## src/rtl/univ_shift_reg.sv

```systemverilog
// Universal shift register: hold, shift, rotate, load and clear with fill tracking.
// Optional registered parity output when UNIV_SHIFT_REG_PARITY_EN is defined.
module univ_shift_reg #(
    parameter int WIDTH = 8,
    parameter int CW    = $clog2(WIDTH + 1)
) (
    input  logic             clk,
    input  logic             reset,
    input  logic             en,
    input  logic [2:0]       mode,
    input  logic             x,
    input  logic [WIDTH-1:0] load_data,
`ifdef UNIV_SHIFT_REG_PARITY_EN
    output logic             parity,
`endif
    output logic [WIDTH-1:0] shift_value,
    output logic             sout,
    output logic [CW-1:0]    fill_cnt,
    output logic             full
);

    typedef enum logic [2:0] {
        M_HOLD = 3'd0,
        M_SHL  = 3'd1,
        M_SHR  = 3'd2,
        M_ROL  = 3'd3,
        M_ROR  = 3'd4,
        M_LOAD = 3'd5,
        M_CLR  = 3'd6,
        M_RSVD = 3'd7
    } mode_e;

    localparam logic [CW-1:0] FULL_CNT = CW'(WIDTH);

    mode_e            op;
    logic [WIDTH-1:0] val_n;
    logic             sout_n;
    logic [CW-1:0]    fill_n;
    logic [CW-1:0]    fill_inc;

    assign op = mode_e'(mode);

    // Saturate so shifting a full register never wraps the count.
    assign fill_inc = (fill_cnt == FULL_CNT) ? FULL_CNT : fill_cnt + CW'(1);

    always_comb begin
        val_n  = shift_value;
        sout_n = sout;
        fill_n = fill_cnt;
        if (en) begin
            unique case (op)
                M_SHL: begin
                    val_n  = {shift_value[WIDTH-2:0], x};
                    sout_n = shift_value[WIDTH-1];
                    fill_n = fill_inc;
                end
                M_SHR: begin
                    val_n  = {x, shift_value[WIDTH-1:1]};
                    sout_n = shift_value[0];
                    fill_n = fill_inc;
                end
                M_ROL: begin
                    val_n  = {shift_value[WIDTH-2:0], shift_value[WIDTH-1]};
                    sout_n = shift_value[WIDTH-1];
                end
                M_ROR: begin
                    val_n  = {shift_value[0], shift_value[WIDTH-1:1]};
                    sout_n = shift_value[0];
                end
                M_LOAD: begin
                    val_n  = load_data;
                    fill_n = FULL_CNT;
                end
                M_CLR: begin
                    val_n  = '0;
                    fill_n = '0;
                end
                M_HOLD, M_RSVD: begin
                end
                default: begin
                end
            endcase
        end
    end

    // full is derived from the next count so it lands on the same edge.
    always_ff @(posedge clk) begin
        if (!reset) begin
            shift_value <= '0;
            sout        <= 1'b0;
            fill_cnt    <= '0;
            full        <= 1'b0;
        end else begin
            shift_value <= val_n;
            sout        <= sout_n;
            fill_cnt    <= fill_n;
            full        <= (fill_n == FULL_CNT);
        end
    end

`ifdef UNIV_SHIFT_REG_PARITY_EN
    always_ff @(posedge clk) begin
        if (!reset) begin
            parity <= 1'b0;
        end else begin
            parity <= ^val_n;
        end
    end
`endif

endmodule

```

## config.mk

```make
export PLATFORM = ihp-sg13g2
export DESIGN_NAME = univ_shift_reg
export DESIGN_NICKNAME = d
export VERILOG_FILES = /design/src/rtl/univ_shift_reg.sv
export SDC_FILE = /design/constraint.sdc
export NUM_CORES = 1
export LEC_CHECK = 0
export ABC_AREA = 1
export BUFFER_PORTS_ARGS = -buffer_cell sg13g2_buf_2
export CAP_MARGIN = 20
export CORE_MARGIN = 24
export CORE_UTILIZATION = 26
export DETAILED_ROUTE_END_ITERATION = 8
export PLACE_DENSITY_LB_ADDON = 0.2
export SYNTH_ARGS = -nofsm -noshare
export SYNTH_HDL_FRONTEND = slang
export SYNTH_SLANG_ARGS = --single-unit
```

## constraint.sdc

```tcl
create_clock -name clk -period 2.2 [get_ports clk]
set_clock_uncertainty 0.05 [all_clocks]
set_input_delay 0.11 -clock clk [delete_from_list [all_inputs] [get_ports clk]]
set_output_delay 0.11 -clock clk [all_outputs]
set_load 0.005 [all_outputs]
```

==> results of run 1 <==
[critical path: stages (launching register included)]
cell and delay, ps:
dfrbpq_1 250, nand2_1 90, nor3_1 100, nand3_1 100
nand3_1 60, nand2_1 70, nor2_1 70
[logic make-up (layout without fill, tap and decap cells)]
family | Yosys count | after routing | synth area share [%]
flip-flops | 14 | 14 | 40.8
AND/OR/NAND/NOR | 88 | 88 | 41.9
AO/OA/AOI/OAI | 17 | 17 | 9.59
other | 1 | 14 | 0.432
XOR/XNOR | 2 | 2 | 1.73
buffers and inverters | 13 | 43 | 5.61
[where the power goes]
| part | internal, uW | switching (uW) |
|---|---|---|
| combinational | 38.5 | 50.1 |
| sequential | 366 | 12.7 |
| clock | 50.4 | 51.9 |
| total | 455 | 115 |
[stage by stage]
stage / instance area [um^2] / total power [uW] / setup WS, ps / hold WS (ps) / std cells
after detailed placement: 2020 / 473 / 1130 / 250 / 175
final: 2060 / 570 / 1290 / 64.3 / 178
after CTS: 2060 / 578 / 1260 / 58.7 / 178
after floorplan: 1780 / 433 / 1380 / 155 / 148
after global routing: 2060 / 599 / 1160 / 72.9 / 178
after global placement: 2020 / 474 / 1170 / 256 / 175
[routing by layer]
layer,vias up,track usage (%),routed length [um]
Metal5,-,0,0
Metal2,398,7.54,1970
Metal1,513,-,-
Metal4,0,0,16
Metal3,6,5.86,1850
[flip-flops by register name, indices dropped and copies added (netlist names)]
| name | cells |
|---|---|
| shift_value | 8 |
| fill_cnt | 4 |
| sout | 1 |
| full | 1 |
[how the worst min path moves through the flow]
stage / endpoint / cells past startpoint
after global placement: fill_cnt[3]$_SDFF_PN0_ / 3
after floorplan: fill_cnt[3]$_SDFF_PN0_ / 2
after detailed placement: shift_value[2]$_SDFFE_PN0P_ / 3
after global routing: fill_cnt[3]$_SDFF_PN0_ / 3
final: shift_value[2]$_SDFFE_PN0P_ / 3
after CTS: shift_value[2]$_SDFFE_PN0P_ / 3
[cell type report]
type	count	area share [%]
Timing Repair Buffer	30	13.0
Tie cell	14	4.92
Multi-Input combinational cell	107	43.3
Sequential cell	14	33.2
Clock buffer	3	2.11
Inverter	10	3.43
[cells in the mapped netlist (2+ instances only)]
library cell,number
nor2_2,4
a21oi_1,3
o21ai_1,10
nand2_2,3
nand3_1,11
nor2_1,24
nand2_1,37
inv_4,3
nor2b_1,4
and2_1,2
buf_1,2
a22oi_1,4
inv_1,7
dfrbpq_1,14
==> metrics.md, run 1 <==
| Metric | Value |
|---|---|
| Synth top area share | `40.8%` |
| Diodes inserted | `0` |
| Clock-pin slew on the worst setup and hold paths | `around 50 ps` |
| Setup CP Type | `flip-flop to flip-flop` |
| Status | `complete, no violations` |
| Max-fanout violation count | `0` |
| Grt ovf | `0` |
| Setup tns final | `0 ps` |
| Worst Setup EP | `full$_SDFF_PN0_` |
| Core box area | `6060 um^2` |
| CP arrival | `920 ps` |
| Synth Register Bits | `14` |
| Cells on worst reg2reg path | `6` |
| Routed wire per std cell | `~22 um` |
| Post-CTS resize count | `0` |
| Yosys cell types | `21` |
| Max Clk Rate | `1.09 GHz` |
| HP Class | `input pin to flip-flop` |
| GP Congestion | `approximately 0.5` |
| Vias in the first global route | `~960` |
| Least-Margin Pin Slew | `between 150 and 200 ps` |
| Most frequent cells in the layout | `nand2_1 (37), buf_2 (28), nor2_1 (24)` |
| Flip-flop and latch area | `686 um^2` |
| Hold Crit Start | `reset` |
| Final setup vio count | `0` |
| DR vias/cell | `5.15` |
| Clock tree buffer depth | `2` |
| Syn Inst Count | `135` |
| Die Wd | `128 um` |
| Slew Limit Fails | `0` |
| Num rows | `20` |
| Post-route DRC | `0` |
| First-pass GRT wire length | `between 6 and 7 mm` |
| Hpwl dp | `3.20 mm` |
| Pwr/cell area | `276 nW/um^2` |
| Worst rel slew slack | `slightly above 90%` |
| Period minus WS final | `914 ps` |
| Die Footprint | `16500 um^2` |
| Commonest non-fill, non-tap cell in the layout | `nand2_1` |
| CTS tree | `built` |
| Multi-input logic area | `894 um^2` |
| Sequential fraction of the synthesis area | `about two fifths` |
| Layout cell share with drive strength beyond 1 | `23.0%` |
| Area Growth Syn to Fin | `22.8%` |
| Port Buffers | `28` |
| CTS Hold Bufs | `0` |
| Syn_area_per_cell | `12.5 um^2` |
| Synthesis Warnings | `1` |
| Synth area leaders | `dfrbpq_1 (41%), nand2_1 (16%), nor2_1 (10%), nand3_1 (5.9%), o21ai_1 (5.4%)` |
| Post-Route WL | `3.83 mm` |
| Tapcells | `0` |
| CP Launch Type | `flip-flop` |
| R2r endpoint | `full$_SDFF_PN0_` |
| Leading area contributor after synthesis | `dfrbpq_1` |
| Pin count of the biggest net entering global routing | `9` |
| Sink Count | `14` |
| Worst r2r src | `fill_cnt[0]$_SDFF_PN0_` |
| Final Hold Violating Endpoints | `0` |
| Nets | `195` |
| Filler cells | `about 440` |
| Critical Path Sink Type | `flip-flop` |
| DR iter-0 viols | `26` |
| Initial antenna violation count | `0` |
| Setup bufs post-CTS | `0` |
| Final period utilization | `41.5%` |
| Leak | `0.252 uW` |
| RSZ-0062 raised after global routing | `no` |
| Critical Path Start | `fill_cnt[0]$_SDFF_PN0_` |
| Tot GR Track Use | `3.31%` |
| Fin util | `about 34%` |
| Routed Antenna Nets | `0` |
| Max FO, Critical Path | `6` |
| CP required | `2200 ps` |
| Max_cap viols | `0` |
| Ys flop type | `dfrbpq_1` |
| Max H-tree Level | `1` |
| Initial Util | `approximately 28%` |
| CTS Buf Count | `3` |
| Synthesized area | `about 1700 um^2` |
| Drt pass-1 iters | `4` |
| Vias | `917` |
| Clock Latency Late Sink | `180 ps` |
| Clock Root Buffer | `buf_4` |
| I/O pin count | `29` |
| Max VDD drop | `0.00380 V` |
| Die Y | `128 um` |
| Flop-to-flop setup slack | `1290 ps` |
(Power assumes the default switching activity.)
==> run 2, diff against run 1 <==
Settings changed: ABC_AREA 1 to 0.
Clock period 2.2 ns to 0.85 ns, I/O delays scaled along.
==> metrics.md, run 2 <==
| Metric | Value |
|---|---|
| Status | `complete, no violations` |
| Synth area leaders | `dfrbpq_1 (41%), a21oi_1 (8.1%), o21ai_1 (7.6%), mux2_1 (5.4%), a22oi_1 (5.2%)` |
| Core box area | `6060 um^2` |
| Tot GR Track Use | `under 10%` |
| Fin Hold WS | `14.8 ps` |
| RSZ-0062 raised after global routing | `yes` |
| Slowest-stage cell, CP | `dfrbpq_2` |
| Synth Register Bits | `14` |
| First-pass GRT wire length | `6.25 mm` |
| CTS Hold Bufs | `0` |
| Initial Util | `approximately 28%` |
| Syn_area_per_cell | `15.5 um^2` |
| Clock-pin slew on the worst setup and hold paths | `50 ps` |
| Tapcells | `0` |
| Die Wd | `128 um` |
| Final setup vio count | `0` |
| CP arrival | `830 ps` |
| Period minus WS final | `831 ps` |
| Final Hold Violating Endpoints | `0` |
| Vias | `918` |
| Post-Route WL | `a little under 4 mm` |
| Grt ovf | `0` |
| CP required | `850 ps` |
| CTS Buf Count | `3` |
| Sequential fraction of the synthesis area | `41.0%` |
| Sink Count | `14` |
| Leading area contributor after synthesis | `dfrbpq_1` |
| Largest register FFs | `8` |
| Vias in the first global route | `980` |
| Max VDD drop | `0.00697 V` |
| HP Class | `input pin to flip-flop` |
| CP peak stage delay | `210 ps` |
| DR iter-0 viols | `50` |
| Largest registers | `shift_value x8, fill_cnt x4` |
| Initial antenna violation count | `0` |
| Clock Latency Late Sink | `around 180 ps` |
| Clock Root Buffer | `buf_4` |
| Least-Margin Pin Slew | `173 ps` |
| Port Buffers | `28` |
| Largest Register | `shift_value` |
| Num rows | `20` |
| Total Power | `1460 uW` |
| Layout cell share with drive strength beyond 1 | `roughly a quarter` |
| Max Clk Rate | `about 1.2 GHz` |
| CTS tree | `built` |
| Worst path top cell family by delay | `simple AND/OR/NAND/NOR gates` |
| Setup CP Type | `flip-flop to flip-flop` |
| Most frequent cells in the layout | `buf_2 (32), a21oi_1 (15), o21ai_1 (14), tiehi (14), dfrbpq_1 (12)` |
| Crit path cell chain | `nand3_1, nor2b_1, o21ai_1, a22oi_1` |
| Hpwl dp | `3.34 mm` |
| Die Y | `128 um` |
| Max-fanout violation count | `0` |
| Max_cap viols | `0` |
| Slew Limit Fails | `0` |
| Synthesis Warnings | `1` |
| Drt pass-1 iters | `4` |
| Synth top area share | `41.0%` |
| Max FO, Critical Path | `4` |
| Buf/Inv on CP | `0` |
| Fin util | `35.6%` |
| Synthesized area | `about 1700 um^2` |
| Area Growth Syn to Fin | `29.0%` |
| Clock tree buffer depth | `2` |
| Diodes inserted | `0` |
| Commonest non-fill, non-tap cell in the layout | `buf_2` |
| Yosys cell types | `28` |
| Most instantiated library cell after synthesis | `a21oi_1` |
| Leak | `about 0.25 uW` |
| Ys flop type | `dfrbpq_1` |
| DR vias/cell | `5.63` |
| Max H-tree Level | `1` |
| CP Launch Type | `flip-flop` |
| Final period utilization | `between 90% and 100%` |
| Nets | `180` |
| Pin count of the biggest net entering global routing | `9` |
| Worst rel slew slack | `93.1%` |
| I/O pin count | `29` |
| Routed Antenna Nets | `0` |
| Post-route DRC | `0` |
| Syn Inst Count | `108` |
| GP Congestion | `between 0.5 and 0.6` |
| Pwr/cell area | `677 nW/um^2` |
| Routed wire per std cell | `24.2 um` |
| Synth cell count leaders | `a21oi_1 (15), dfrbpq_1 (14), o21ai_1 (14)` |
| Die Footprint | `16400 um^2` |
| Critical Path Sink Type | `flip-flop` |
-- run 2: cell count changes in the layout (fill, tap and decap cells not counted), moves of 5 or more --
| cell | delta |
|---|---|
| a21oi_1 | +12 |
| nand2_1 | -35 |
| inv_1 | -5 |
| nor2_1 | -20 |
| nand2b_1 | +5 |
| buf_1 | +8 |
| mux2_1 | +5 |
-- run 2: cell families (layout without fill, tap and decap cells) --
kind of cell           count (synthesis)  in the layout  synth area share, %
AO/OA/AOI/OAI                         41             41                 24.3
XOR/XNOR                               2              2                 1.74
buffers and inverters                  8             50                 6.19
flip-flops                            14             14                 41.0
multiplexers                           5              5                 5.43
other                                  1             14                0.434
AND/OR/NAND/NOR                       37             37                 20.9
-- run 2: path summary, 6_finish.rpt --
path	start	endpoint	cells after the start	slack, ps
worst max-delay path	fill_cnt[0]$_SDFF_PN0_	full$_SDFF_PN0_	4	20
worst min-delay path	reset	sout$_SDFFE_PN0P_	2	10
worst max register to register	fill_cnt[0]$_SDFF_PN0_	full$_SDFF_PN0_	4	20
worst min register to register	shift_value[2]$_SDFFE_PN0P_	shift_value[3]$_SDFFE_PN0P_	2	310
-- run 2: cell type report --
type,count,area (um^2)
inverter,2,10.9
clock buffer,3,43.5
sequential,14,689
timing repair buffer,45,425
tie,14,102
fill,406,3900
multi-input combinational,85,885
-- run 2: per-stage QoR --
stage / instance area (um^2) / worst slack [ps] / instances / TNS (ps)
after CTS: 2140 / 17.9 / 163 / 0
after floorplan: 1770 / 60.4 / 121 / 0
after detailed placement: 2090 / -25.9 / 160 / -96.9
after global placement: 2090 / -17.9 / 160 / -25.7
after global routing: 2160 / -49.8 / 163 / -78.2
final: 2160 / 19.2 / 163 / 0
-- run 2: where the power goes --
group          internal, uW  switching (uW)
logic                   115             118
registers               935            24.1
clock network           130             136
total                  1180             278
-- run 2: timing repair --
action | CTS | global route
setup buffers | 0 | 0
pin swaps | 2 | 2
gates resized for setup | 2 | 3
setup endpoints to repair | 1 | 3
-- run 2: layer usage --
layer	global-route usage [%]	share of wire (%)	routed length (um)
Metal5	0	0	0
Metal4	0	0.46	18
Metal3	5.95	45	1800
Metal2	8.00	54	2130
